<file path="src/rtl/cmd_packetizer.sv">
`default_nettype none
// +-------------------------------------------------------------------------+
// | cmd_packetizer: serializes opcode + payload into a byte stream w/ gap   |
// | Revision: 1.0                                                           |
// +-------------------------------------------------------------------------+
module cmd_packetizer #(
  parameter int NUM_PKT_SOFT_RST  = 2,
  parameter int NUM_PKT_RECT_FILL = 12,
  parameter int NUM_PKT_LINE_DRAW = 12,
  parameter int GAP_CYCLES        = 2
) (
  input  logic         clk,
  input  logic         rst_,
  input  logic [7:0]   cmd_in,
  input  logic [127:0] cmd_data_in,
  input  logic         cmd_valid,
  output logic         cmd_ready,
  output logic         out_rts,
  input  logic         out_rtr,
  output logic [7:0]   out_data,
  output logic         busy,
  output logic         cmd_done,
  output logic         cmd_err
);

  typedef enum logic [1:0] {
    S_IDLE    = 2'd0,
    S_HEADER  = 2'd1,
    S_PAYLOAD = 2'd2,
    S_GAP     = 2'd3
  } state_t;

  // Payload index of the final byte for each supported opcode (N - 2).
  localparam logic [3:0] C_LAST_SOFT_RST  = 4'(NUM_PKT_SOFT_RST - 2);
  localparam logic [3:0] C_LAST_RECT_FILL = 4'(NUM_PKT_RECT_FILL - 2);
  localparam logic [3:0] C_LAST_LINE_DRAW = 4'(NUM_PKT_LINE_DRAW - 2);
  localparam int         C_GAP_W          = (GAP_CYCLES > 1) ? $clog2(GAP_CYCLES) : 1;
  localparam logic [C_GAP_W-1:0] C_GAP_LOAD = C_GAP_W'(GAP_CYCLES - 1);

  state_t               state_q,    state_d;
  logic [7:0]           opcode_q,   opcode_d;
  logic [127:0]         data_q,     data_d;
  logic [3:0]           idx_q,      idx_d;
  logic [3:0]           last_q,     last_d;
  logic [C_GAP_W-1:0]   gap_cnt_q,  gap_cnt_d;
  logic                 cmd_done_q, cmd_done_d;
  logic                 cmd_err_q,  cmd_err_d;

  logic                 w_supported;
  logic [3:0]           w_last;
  logic                 w_xfc;

  always_comb begin
    w_supported = 1'b1;
    w_last      = 4'd0;
    case (cmd_in)
      8'h00:   w_last = C_LAST_SOFT_RST;
      8'h03:   w_last = C_LAST_RECT_FILL;
      8'h04:   w_last = C_LAST_LINE_DRAW;
      default: w_supported = 1'b0;
    endcase
  end

  // Byte outputs depend only on flops, so out_rtr never reaches out_rts.
  always_comb begin
    out_rts  = 1'b0;
    out_data = 8'h00;
    case (state_q)
      S_HEADER: begin
        out_rts  = 1'b1;
        out_data = opcode_q;
      end
      S_PAYLOAD: begin
        out_rts  = 1'b1;
        out_data = data_q[{idx_q, 3'b000} +: 8];
      end
      default: ;
    endcase
  end

  assign w_xfc     = out_rts & out_rtr;
  assign cmd_ready = (state_q == S_IDLE);
  assign busy      = (state_q != S_IDLE);
  assign cmd_done  = cmd_done_q;
  assign cmd_err   = cmd_err_q;

  always_comb begin
    state_d    = state_q;
    opcode_d   = opcode_q;
    data_d     = data_q;
    idx_d      = idx_q;
    last_d     = last_q;
    gap_cnt_d  = gap_cnt_q;
    cmd_done_d = 1'b0;
    cmd_err_d  = 1'b0;
    case (state_q)
      S_IDLE: begin
        if (cmd_valid) begin
          if (w_supported) begin
            opcode_d = cmd_in;
            data_d   = cmd_data_in;
            last_d   = w_last;
            state_d  = S_HEADER;
          end else begin
            cmd_err_d = 1'b1;
          end
        end
      end
      S_HEADER: begin
        if (w_xfc) begin
          idx_d   = 4'd0;
          state_d = S_PAYLOAD;
        end
      end
      S_PAYLOAD: begin
        if (w_xfc) begin
          if (idx_q == last_q) begin
            gap_cnt_d  = C_GAP_LOAD;
            cmd_done_d = 1'b1;
            state_d    = S_GAP;
          end else begin
            idx_d = idx_q + 4'd1;
          end
        end
      end
      S_GAP: begin
        if (gap_cnt_q == '0) begin
          state_d = S_IDLE;
        end else begin
          gap_cnt_d = gap_cnt_q - 1'b1;
        end
      end
      default: state_d = S_IDLE;
    endcase
  end

  always_ff @(posedge clk or negedge rst_) begin
    if (!rst_) begin
      state_q    <= S_IDLE;
      opcode_q   <= 8'h00;
      data_q     <= '0;
      idx_q      <= 4'd0;
      last_q     <= 4'd0;
      gap_cnt_q  <= '0;
      cmd_done_q <= 1'b0;
      cmd_err_q  <= 1'b0;
    end else begin
      state_q    <= state_d;
      opcode_q   <= opcode_d;
      data_q     <= data_d;
      idx_q      <= idx_d;
      last_q     <= last_d;
      gap_cnt_q  <= gap_cnt_d;
      cmd_done_q <= cmd_done_d;
      cmd_err_q  <= cmd_err_d;
    end
  end

endmodule
`default_nettype wire
</file>
<file path="config.mk">
export PLATFORM = ihp-sg13g2
export DESIGN_NAME = cmd_packetizer
export DESIGN_NICKNAME = d
export VERILOG_FILES = /design/src/rtl/cmd_packetizer.sv
export SDC_FILE = /design/constraint.sdc
export NUM_CORES = 1
export LEC_CHECK = 0
export BUFFER_PORTS_ARGS = -buffer_cell sg13g2_buf_4
export CAP_MARGIN = 5
export CORE_MARGIN = 20
export CORE_UTILIZATION = 40
export CTS_CLUSTER_DIAMETER = 120
export DETAILED_ROUTE_END_ITERATION = 7
export PLACE_DENSITY = 0.71
export SETUP_SLACK_MARGIN = 0.4
export SLEW_MARGIN = 25
export SYNTH_ARGS = -nofsm -noshare
export SYNTH_HDL_FRONTEND = slang
export SYNTH_SLANG_ARGS = --single-unit
</file>
<file path="constraint.sdc">
create_clock -name clk -period 2.25 [get_ports clk]
set_input_delay 0.1125 -clock clk [delete_from_list [all_inputs] [get_ports clk]]
set_output_delay 0.1125 -clock clk [all_outputs]
set_load 0.02 [all_outputs]
</file>
==> results of run 1 <==
## sequential cells by signal, indices dropped and copies added (netlist names)
name and count:
cmd_done 1, cmd_err 1, data_q 128, gap_cnt_q 1, idx_q 4, last_q 1, opcode_q 8, state_q 2
## worst paths after layout
kind	startpoint	to	slack, ps
max in group asynchronous	rst_	data_q[59]	1550
worst max register to register	state_q[1]	data_q[127]	670
worst min-delay path	cmd_in[0]	last_q[1]	60
worst max-delay path	idx_q[1]	out_data[1]	520
worst min register to register	opcode_q[7]	opcode_q[7]	280
min in group asynchronous	rst_	data_q[53]	100
## per-stage QoR
stage,util [%],std cells
floorplan,-,466
CTS,59.6,854
global placement,47.5,658
finish,59.7,854
detailed placement,47.5,658
global route,59.7,854
## worst max-delay path: stages, from the launching register on
cell and delay (ps):
dfrbpq_2 230, buf_1 230, mux2_1 230, mux4_1 200, a22oi_1 90, o21ai_1 140, buf_4 130
## power breakdown
| group | switching (uW) | total [uW] | internal, uW |
|---|---|---|---|
| registers | 159 | 4120 | 3960 |
| logic | 582 | 1630 | 1040 |
| clock network | 916 | 3040 | 2120 |
## repair_timing
action	in CTS	in global routing
pin swaps	1	2
hold buffers	133	0
gates resized for setup	4	6
endpoints found under the hold margin	134	0
endpoints found under the setup margin	8	6
## cell families (layout without fill, tap and decap cells)
family | count (synthesis) | count (layout) | synth area share [%]
simple gates | 49 | 49 | 3.54
compound gates | 43 | 43 | 3.26
flops | 146 | 146 | 55.4
buf+inv | 39 | 427 | 7.31
mux | 189 | 189 | 30.4
## layout make-up
class                   count  share of cell area, %
flip-flops and latches    146                   38.5
repair buffers            356                   26.7
multi-input cells         281                   25.9
clock buffers              49                   8.09
inverters                   8                  0.459
clock inverters            14                  0.410
## layer usage
| metal | vias up | share of wire (%) |
|---|---|---|
| Metal1 | 2623 | - |
| Metal2 | 2383 | 54 |
| Metal3 | 60 | 45 |
| Metal4 | 2 | 1.3 |
| Metal5 | - | 0.16 |
## placed cells by master, fill, tap and decap left out, types with 2 or more instances in the layout
cell type / count
mux2_1: 164
buf_4: 157
dfrbpq_1: 144
dlygate4sd3_1: 133
buf_1: 59
buf_8: 34
mux4_1: 25
inv_1: 18
o21ai_1: 17
buf_16: 16
nor2b_1: 13
a21oi_1: 13
nor2_1: 10
a22oi_1: 10
buf_2: 6
nand2_1: 4
and2_1: 4
nor3_1: 4
inv_4: 2
nor2b_2: 2
nand2_2: 2
nand2b_1: 2
a21o_1: 2
dfrbpq_2: 2
==> results_tabular.tex, run 1 <==
\begin{tabular}{lr}
\hline
Metric & Value \\
\hline
\multicolumn{2}{l}{\textbf{Outcome}} \\
\quad Status & finished with violations \\
\quad Violated checks & max-fanout violations \\
\multicolumn{2}{l}{\textbf{GRT}} \\
\quad Via count of the first global-routing pass & 5783 \\
\quad Initial antenna violation count & 0 \\
\quad GR Metal2 Demand/Resource & 19.9\% \\
\quad Global routing usage on Metal4 & 0.0458\% \\
\quad Aggregate global routing overflow & 0 \\
\quad Total routing usage reported by global routing & 8.01\% \\
\quad Most crowded layer after global routing & Metal2 \\
\quad Metal3 usage & 12.8\% \\
\quad Maximum number of pins on one net before global-route repair & 17 \\
\quad Global-route wire length before repair & 43200 microns \\
\multicolumn{2}{l}{\textbf{Synth}} \\
\quad Cell variety after synth & 32 \\
\quad Sequential-to-total area share from yosys stat & 55.4\% \\
\quad Post-Syn Nets & 606 \\
\quad Top post-synthesis cells by area & dfrbpq\_1, mux2\_1, mux4\_1 \\
\quad Dominant cell by count in the synthesized netlist & mux2\_1 \\
\quad Number of instances in the synthesized netlist & 466 \\
\quad Dominant synthesized flop cell & dfrbpq\_1 \\
\quad Mean post-synth cell area & 27.7 sq um \\
\quad List of most frequent post-synthesis cells & mux2\_1, dfrbpq\_1, mux4\_1 \\
\quad Warning count from the yosys run & 1 \\
\quad Leading area contributor after synthesis & dfrbpq\_1 \\
\quad Synth Cell Area & 12900 sq um \\
\quad Post-synth top area share & 55.4\% \\
\quad \#FFs+latches synth & 146 \\
\multicolumn{2}{l}{\textbf{Setup path}} \\
\quad Biggest fanout along the worst timing path & 7 \\
\quad Data arrival, critical path & 1620 ps \\
\quad Kind of critical path & reg -> out \\
\quad Kind of launch point of the worst setup path & flip-flop \\
\quad Critical Path End Type & output port \\
\quad WP data required & 2140 ps \\
\quad Worst Reg2Reg Path Length in Cells & 8 \\
\multicolumn{2}{l}{\textbf{Clock network}} \\
\quad Number of buffers inserted during clock tree synthesis & 49 \\
\quad Root Buffer & buf\_8 \\
\quad Buffers from clock root to sink, at most & 3 \\
\quad Latest clock arrival within the worst-skew pair & 380 ps \\
\quad CTS tree & done \\
\quad \# H-tree levels & 5 \\
\quad Number of clock sinks & 146 \\
\quad Clock-pin transition on the worst setup and hold timing paths & 20 ps \\
\quad Number of setup buffers added after CTS & 0 \\
\multicolumn{2}{l}{\textbf{Route}} \\
\quad Router iterations before antenna repair & 4 \\
\quad Post-route antenna net violation count & 0 \\
\quad DR WL/cell & 33.7 microns \\
\quad Routed WL & 28800 microns \\
\quad Routed length on Metal4 & 362 microns \\
\quad Post-detailed-route via-to-cell ratio & 5.93 \\
\quad Routed Metal3 length & 12900 microns \\
\quad Total via count in the routed design & 5068 \\
\quad DRC & 0 \\
\quad Wire length on Metal2 & 15400 microns \\
\quad Number of DRC violations after detailed-routing iteration 0 & 188 \\
\multicolumn{2}{l}{\textbf{Layout}} \\
\quad Total Nets Final & 982 \\
\quad Area of combinational cells with multiple inputs & 4810 sq um \\
\quad Reg area & 7160 sq um \\
\quad Count of fill cells added during filler insertion & 1407 \\
\quad Fraction of layout cells with a size suffix above 1 & 26.6\% \\
\quad Area overhead of the layout relative to synthesis & 44.1\% \\
\quad Final cell area excluding filler cells & 18600 sq um \\
\quad \# diodes & 0 \\
\multicolumn{2}{l}{\textbf{Pwr}} \\
\quad Overall power of the completed layout & 8790 uW \\
\quad Largest vdd supply drop & 4.21 mV \\
\quad P\_leak & 0.987 uW \\
\quad Power Dens Cells & 473 nW/um\^{}2 \\
\multicolumn{2}{l}{\textbf{Timing}} \\
\quad Worst Clk Skew & 15.6 ps \\
\quad Setup WS post-layout & 520 ps \\
\quad Share of the cycle needed by the critical path after routing & 76.9\% \\
\quad Total Negative Setup Slacks & 0 ps \\
\quad Pins over their fanout limit & 1 \\
\quad Max-slew headroom & 88.0\% \\
\quad Final-layout worst hold slack & 59.7 ps \\
\quad Fmax & 0.578 GHz \\
\quad Number of endpoints with negative hold slack in the final report & 0 \\
\quad Slew Viols, Final & 0 \\
\quad RSZ-0062 raised after global routing & yes \\
\quad Number of failing setup endpoints in the final timing report & 0 \\
\quad Min Tclk post-route & 1730 ps \\
\quad Slew at the pin closest to its max-slew limit & 300 ps \\
\multicolumn{2}{l}{\textbf{Floorplanning}} \\
\quad I/O pins & 153 \\
\quad Overall die height & 220 microns \\
\quad Number of well-tap cells placed & 0 \\
\quad Effective utilization at floorplan & 41.4\% \\
\quad Horiz. Die Dim & 220 microns \\
\quad Site row count & 46 \\
\quad Area of the die & 48200 sq um \\
\quad Core Footprint & 31100 sq um \\
\multicolumn{2}{l}{\textbf{Placed design}} \\
\quad Placed standard-cell area & 14800 sq um \\
\quad Detailed placement HPWL & 21100 microns \\
\quad Post-place setup slack & 633 ps \\
\quad Last weighted congestion value of the routability-driven placer & 0.569 \\
\quad Number of port buffers & 152 \\
\multicolumn{2}{l}{\textbf{Job}} \\
\quad Reported max-cap violation count & 0 \\
\multicolumn{2}{l}{\textbf{Hold path}} \\
\quad Worst hold path type & in -> reg \\
\quad Cells on Worst Hold Path & 3 \\
\hline
\end{tabular}
Power figures use the tool's default switching activity.
==> run 2, diff against run 1 <==
PLACE_DENSITY = 0.73   (was 0.71)
clock period = 1.45 ns   (was 2.25 ns; I/O delays follow)
==> results_tabular.tex, run 2 (synthesis gave the netlist of run 1 again) <==
\begin{tabular}{lr}
\hline
Metric & Value \\
\hline
\multicolumn{2}{l}{\textbf{Floorplanning}} \\
\quad Number of well-tap cells placed & 0 (unchanged) \\
\quad I/O pins & 153 (unchanged) \\
\quad Effective utilization at floorplan & 41.4\% (unchanged) \\
\quad Overall die height & 220 microns (unchanged) \\
\quad Core Footprint & 31100 sq um (unchanged) \\
\quad Horiz. Die Dim & 220 microns (unchanged) \\
\quad Area of the die & 48200 sq um (unchanged) \\
\quad Site row count & 46 (unchanged) \\
\multicolumn{2}{l}{\textbf{Timing}} \\
\quad RSZ-0062 raised after global routing & yes \\
\quad Number of failing setup endpoints in the final timing report & 8 (+8) \\
\quad Number of endpoints with negative hold slack in the final report & 0 (unchanged) \\
\quad Share of the cycle needed by the critical path after routing & 113\% \\
\quad Slew Viols, Final & 0 (unchanged) \\
\quad Slew at the pin closest to its max-slew limit & 245 ps (-55.5 ps) \\
\quad Setup WS post-layout & -193 ps (-713 ps) \\
\quad Final-layout worst hold slack & 132 ps (+72.0 ps) \\
\quad Max-slew headroom & 90.2\% (+2.2 points) \\
\quad Min Tclk post-route & 1640 ps \\
\quad Pins over their fanout limit & 1 (unchanged) \\
\quad Worst Clk Skew & 5.45 ps (-10.1 ps) \\
\quad Fmax & 0.609 GHz \\
\multicolumn{2}{l}{\textbf{Route}} \\
\quad Router iterations before antenna repair & 4 (unchanged) \\
\quad Routed WL & 30700 microns (+6.7\%) \\
\quad DRC & 0 (unchanged) \\
\quad Post-detailed-route via-to-cell ratio & 5.93 (about the same) \\
\quad DR WL/cell & 34.6 microns (+2.7\%) \\
\quad Post-route antenna net violation count & 0 (unchanged) \\
\quad Total via count in the routed design & 5263 (+3.8\%) \\
\quad Number of DRC violations after detailed-routing iteration 0 & 298 (+59\%) \\
\multicolumn{2}{l}{\textbf{Setup path}} \\
\quad Endpoint of the worst-slack reg-to-reg timing path & data\_q[36] \\
\quad Most used cell, CP & buf\_8 \\
\quad Crit path launch & idx\_q[1] \\
\quad Kind of critical path & reg -> out \\
\quad Logic depth of the worst path, buffers included & 8 (+2) \\
\quad Bufs and invs on worst path & 4 (+2) \\
\quad Capture point of the critical path & out\_data[1] \\
\quad WP data required & 1380 ps (-760 ps) \\
\quad Setup slack, reg-to-reg & 210 ps (-460 ps) \\
\quad Max stage delay on crit path & 200 ps (-30 ps) \\
\quad Reg2Reg Launch Point & state\_q[1] \\
\quad Data arrival, critical path & 1570 ps (-50 ps) \\
\quad Critical path's top delay family & buffers and inverters \\
\quad Critical Path End Type & output port \\
\quad Cell with the biggest individual delay on the critical path & dfrbpq\_2 \\
\quad Cell chain of the critical path & buf\_8, buf\_2, buf\_8, mux2\_1, mux4\_1, a22oi\_1, o21ai\_1, buf\_4 \\
\quad Kind of launch point of the worst setup path & flip-flop \\
\quad Worst Reg2Reg Path Length in Cells & 11 (+3) \\
\quad Biggest fanout along the worst timing path & 8 (+1) \\
\multicolumn{2}{l}{\textbf{Layout}} \\
\quad \# diodes & 0 (unchanged) \\
\quad Leading cell types in the layout, fill and taps excluded & mux2\_1, buf\_4, dfrbpq\_1 \\
\quad Total Nets Final & 1015 (+3.4\%) \\
\quad Largest regs & data\_q x128, opcode\_q x8, idx\_q x4 \\
\quad Flip-flop count of the largest register after layout & 128 (unchanged) \\
\quad Most frequent standard cell in the layout excluding fill and tap cells & mux2\_1 \\
\quad Post-route non-filler standard cell count & 887 (+3.9\%) \\
\quad Fraction of layout cells with a size suffix above 1 & 32.1\% (+5.5 points) \\
\quad Area overhead of the layout relative to synthesis & 57.8\% \\
\quad Most flops, register & data\_q \\
\multicolumn{2}{l}{\textbf{GRT}} \\
\quad Total routing usage reported by global routing & 8.49\% (+0.47 points) \\
\quad Initial antenna violation count & 0 (unchanged) \\
\quad Via count of the first global-routing pass & 5951 (+2.9\%) \\
\quad Aggregate global routing overflow & 0 (unchanged) \\
\quad Global-route wire length before repair & 45700 microns (+5.8\%) \\
\quad Maximum number of pins on one net before global-route repair & 17 (unchanged) \\
\multicolumn{2}{l}{\textbf{Job}} \\
\quad Reported max-cap violation count & 0 (unchanged) \\
\multicolumn{2}{l}{\textbf{Pwr}} \\
\quad Power Dens Cells & 698 nW/um\^{}2 (+48\%) \\
\quad P\_leak & 0.941 uW (-4.7\%) \\
\quad Largest vdd supply drop & 8.84 mV (+110\%) \\
\multicolumn{2}{l}{\textbf{Clock network}} \\
\quad Clock-pin transition on the worst setup and hold timing paths & 30 ps (about the same) \\
\quad \# H-tree levels & 5 (unchanged) \\
\quad CTS tree & done \\
\quad Buffers from clock root to sink, at most & 3 (unchanged) \\
\quad Root Buffer & buf\_8 \\
\quad Number of buffers inserted during clock tree synthesis & 49 (unchanged) \\
\quad Latest clock arrival within the worst-skew pair & 370 ps (about the same) \\
\quad Number of clock sinks & 146 (unchanged) \\
\multicolumn{2}{l}{\textbf{Placed design}} \\
\quad Detailed placement HPWL & 21200 microns (+0.43\%) \\
\quad Last weighted congestion value of the routability-driven placer & 0.572 (+0.53\%) \\
\quad Number of port buffers & 152 (unchanged) \\
\quad Dpl cells & 665 (+1.1\%) \\
\multicolumn{2}{l}{\textbf{Hold path}} \\
\quad Worst hold path type & in -> reg \\
\multicolumn{2}{l}{\textbf{Outcome}} \\
\quad Status & finished with violations \\
\quad Violated checks & max-fanout violations, negative setup slack \\
\hline
\end{tabular}
[run 2: worst register-to-register path, delay by kind of cell (launching register included)]
family                 cells  stage delay [ps]
and+or+nand+nor            3              220
DFF                        1              200
buffers and inverters      7              550
muxes                      1              160
[run 2: area by class of cell]
type,instances,area (sq um)
fillers,1269,10800
inverters,8,85.3
flip-flops and latches,146,7160
repair buffers,389,6670
clock buffers,49,1500
clock inverters,14,76.2
multi-input cells,281,4860
[run 2: repair_timing]
action / CTS / global route
endpoints found under the setup margin: 150 / 153
pin swaps: 10 / 7
resized for setup: 89 / 21
hold buffers: 135 / 1
endpoints found under the hold margin: 137 / 1
setup buffers: 18 / 5
[run 2: per-stage QoR]
stage / area [sq um] / utilization, % / total power [uW] / worst slack, ps / TNS [ps]
detailed placement: 15100 / 48.6 / 8770 / 17.1 / 0
global placement: 15100 / 48.6 / 8720 / 34.8 / 0
finish: 20400 / 65.4 / 14200 / -193 / -887
global route: 20400 / 65.4 / 14600 / -289 / -1560
CTS: 20100 / 64.4 / 14100 / -131 / -680
floorplan: 12900 / - / 7990 / 265 / 0
[run 2: power breakdown]
group | internal, uW | switching, uW
combinational | 2000 | 1050
clock | 3300 | 1470
sequential | 6150 | 229
[run 2: metal layers]
metal | share of wire, % | global-route usage [%] | wire [microns] | up-vias
Metal1 | - | - | - | 2702
Metal2 | 56 | 22.0 | 17200 | 2453
Metal3 | 42 | 12.9 | 12900 | 108
Metal4 | 2.0 | 0.0733 | 614 | 0
Metal5 | 0 | 0 | 0 | -
[run 2: how the worst min path moves through the flow]
stage	cells after the start	slack, ps	from	end
2_1_floorplan	2	160	cmd_valid	cmd_err
3_3_place_gp	3	240	cmd_valid	cmd_err
3_5_place_dp	3	240	cmd_valid	cmd_err
4_1_cts	3	4	cmd_in[1]	last_q[1]
5_1_grt	5	120	cmd_in[7]	state_q[0]
6_report	5	130	cmd_in[7]	state_q[0]
==> run 3, diff against run 2 <==
CORE_ASPECT_RATIO = 1.2   (was unset)
==> results_tabular.tex, run 3 (synthesis gave the netlist of run 1 again) <==
\begin{tabular}{lr}
\hline
Metric & Value \\
\hline
\multicolumn{2}{l}{\textbf{Outcome}} \\
\quad Status & finished with violations \\
\quad Violated checks & max-fanout violations, negative setup slack \\
\multicolumn{2}{l}{\textbf{Clock network}} \\
\quad Latest clock arrival within the worst-skew pair & 370 ps (about the same) \\
\quad Root Buffer & buf\_8 \\
\quad \# H-tree levels & 5 (unchanged) \\
\quad Buffers from clock root to sink, at most & 3 (unchanged) \\
\quad Number of buffers inserted during clock tree synthesis & 49 (unchanged) \\
\quad Number of clock sinks & 146 (unchanged) \\
\quad Clock-pin transition on the worst setup and hold timing paths & 30 ps (about the same) \\
\quad CTS tree & done \\
\multicolumn{2}{l}{\textbf{Route}} \\
\quad DR WL/cell & 35.6 microns (+2.7\%) \\
\quad Post-detailed-route via-to-cell ratio & 6.13 (+3.2\%) \\
\quad Total via count in the routed design & 5525 (+5.0\%) \\
\quad Wire length on Metal2 & 18100 microns (+5.2\%) \\
\quad Number of DRC violations after detailed-routing iteration 0 & 238 (-20\%) \\
\quad DRC & 0 (unchanged) \\
\quad Routed length on Metal4 & 1340 microns (+120\%) \\
\quad Post-route antenna net violation count & 0 (unchanged) \\
\quad Routed Metal3 length & 12600 microns (-2.0\%) \\
\quad Routed WL & 32100 microns (+4.5\%) \\
\quad Router iterations before antenna repair & 4 (unchanged) \\
\multicolumn{2}{l}{\textbf{Layout}} \\
\quad Most flops, register & data\_q \\
\quad Count of fill cells added during filler insertion & 1290 (+1.7\%) \\
\quad Leading cell types in the layout, fill and taps excluded & mux2\_1, buf\_4, dfrbpq\_1 \\
\quad Total Nets Final & 1030 (+1.5\%) \\
\quad Flip-flop count of the largest register after layout & 128 (unchanged) \\
\quad \# diodes & 0 (unchanged) \\
\quad Reg area & 7160 sq um (about the same) \\
\quad Post-route core utilization & 65.5\% (+0.072 points) \\
\quad Most frequent standard cell in the layout excluding fill and tap cells & mux2\_1 \\
\quad Largest regs & data\_q x128, opcode\_q x8, idx\_q x4 \\
\quad Fraction of layout cells with a size suffix above 1 & 31.5\% (-0.65 points) \\
\quad Area of combinational cells with multiple inputs & 4850 sq um (-0.19\%) \\
\quad Area overhead of the layout relative to synthesis & 60.1\% \\
\multicolumn{2}{l}{\textbf{Pwr}} \\
\quad Overall power of the completed layout & 14200 uW (-0.22\%) \\
\quad Largest vdd supply drop & 17.4 mV (+97\%) \\
\quad Power Dens Cells & 686 nW/um\^{}2 (-1.7\%) \\
\quad P\_leak & 0.955 uW (+1.5\%) \\
\multicolumn{2}{l}{\textbf{Setup path}} \\
\quad Critical path's top delay family & multiplexers \\
\quad Max stage delay on crit path & 200 ps (about the same) \\
\quad Critical Path End Type & output port \\
\quad Cell chain of the critical path & buf\_1, buf\_8, mux2\_1, mux4\_1, a22oi\_1, o21ai\_1, buf\_4 \\
\quad Kind of launch point of the worst setup path & flip-flop \\
\quad WP data required & 1380 ps (about the same) \\
\quad Bufs and invs on worst path & 3 (-1) \\
\quad Biggest fanout along the worst timing path & 7 (-1) \\
\quad Kind of critical path & reg -> out \\
\quad Data arrival, critical path & 1520 ps (-50 ps) \\
\quad Cell with the biggest individual delay on the critical path & dfrbpq\_2 \\
\multicolumn{2}{l}{\textbf{Floorplanning}} \\
\quad Site row count & 51 (+11\%) \\
\quad Core Footprint & 31600 sq um (+1.4\%) \\
\quad Horiz. Die Dim & 204 microns (-7.1\%) \\
\quad Area of the die & 48300 sq um (+0.12\%) \\
\quad Overall die height & 237 microns (+7.8\%) \\
\quad I/O pins & 153 (unchanged) \\
\quad Number of well-tap cells placed & 0 (unchanged) \\
\quad Effective utilization at floorplan & 40.9\% (-0.56 points) \\
\multicolumn{2}{l}{\textbf{Timing}} \\
\quad Max-slew headroom & 90.1\% (-0.096 points) \\
\quad Total Negative Setup Slacks & -660 ps (+227 ps) \\
\quad Fmax & 0.629 GHz (+3.3\%) \\
\quad RSZ-0062 raised after global routing & yes \\
\quad Pins over their fanout limit & 1 (unchanged) \\
\quad Worst Clk Skew & 10.3 ps (+4.80 ps) \\
\quad Min Tclk post-route & 1590 ps (-52.8 ps) \\
\quad Number of endpoints with negative hold slack in the final report & 0 (unchanged) \\
\quad Slew at the pin closest to its max-slew limit & 247 ps (+2.40 ps) \\
\quad Number of failing setup endpoints in the final timing report & 8 (unchanged) \\
\quad Share of the cycle needed by the critical path after routing & 110\% (-3.6 points) \\
\quad Slew Viols, Final & 0 (unchanged) \\
\quad Setup WS post-layout & -140 ps (+52.8 ps) \\
\multicolumn{2}{l}{\textbf{Placed design}} \\
\quad Number of port buffers & 152 (unchanged) \\
\quad Last weighted congestion value of the routability-driven placer & 0.553 (-3.4\%) \\
\quad Detailed placement HPWL & 21900 microns (+3.3\%) \\
\multicolumn{2}{l}{\textbf{GRT}} \\
\quad Initial antenna violation count & 0 (unchanged) \\
\quad Global-route wire length before repair & 46500 microns (+1.8\%) \\
\quad Aggregate global routing overflow & 0 (unchanged) \\
\quad Via count of the first global-routing pass & 5973 (+0.37\%) \\
\quad Total routing usage reported by global routing & 8.63\% (+0.15 points) \\
\quad Maximum number of pins on one net before global-route repair & 17 (unchanged) \\
\multicolumn{2}{l}{\textbf{Job}} \\
\quad Reported max-cap violation count & 0 (unchanged) \\
\multicolumn{2}{l}{\textbf{Hold path}} \\
\quad Worst hold path type & in -> reg \\
\hline
\end{tabular}
## run 3: cell types whose count changed in the layout (fill, tap and decap cells not counted), sizes merged
cell | previous run | this run
buf | 302 | 317
## run 3: worst reg2reg max path: stages (launching register included)
cell      delay [ps]
dfrbpq_2         190
buf_8             90
inv_16            30
nand2_2           70
inv_4             40
nand2_2           60
nor3_2           140
buf_8            160
buf_16            90
buf_16            70
buf_16            70
mux2_1           190
## run 3: stage by stage
stage | cells | setup slack, ps | hold slack, ps | area (sq um)
2_1_floorplan | 466 | 265 | 160 | 12900
3_3_place_gp | 668 | 135 | 240 | 15000
3_5_place_dp | 668 | 117 | 242 | 15000
4_1_cts | 892 | -128 | 7.01 | 20300
5_1_grt | 902 | -205 | 153 | 20700
6_report | 902 | -140 | 156 | 20700
## run 3: final cells by class
class / instances / area share (%)
sequential: 146 / 34.6
multi-input combinational: 281 / 23.5
inverter: 8 / 0.430
clock inverter: 14 / 0.369
timing repair buffer: 404 / 33.8
clock buffer: 49 / 7.28
## run 3: power by group
group | switching (uW) | internal, uW
clock network | 1480 | 3300
logic | 1060 | 1960
registers | 215 | 6150
## run 3: worst paths after layout
check	from	end	slack, ps	cells after the start
worst max-delay path	idx_q[1]	out_data[4]	-140	7
worst min-delay path	cmd_in[7]	state_q[0]	160	5
worst max register to register	state_q[1]	data_q[87]	120	11
worst min register to register	opcode_q[3]	opcode_q[3]	280	1
max in group asynchronous	rst_	data_q[125]	630	4
min in group asynchronous	rst_	data_q[15]	300	2
## run 3: routing by layer
metal   share of wire [%]  vias to the layer above  GRT usage (%)
Metal5                  0                        -              0
Metal4                4.2                        0          0.121
Metal3                 39                      146           12.1
Metal2                 56                     2649           23.8
Metal1                  -                     2730              -
## run 3: what timing repair did
| item | CTS | global route |
|---|---|---|
| cloned | 0 | 0 |
| setup buffers | 26 | 9 |
| resized for setup | 123 | 31 |
| hold buffers | 135 | 1 |
| pin swaps | 4 | 11 |
| endpoints found under the setup margin | 146 | 154 |
| hold endpoints to repair | 137 | 1 |
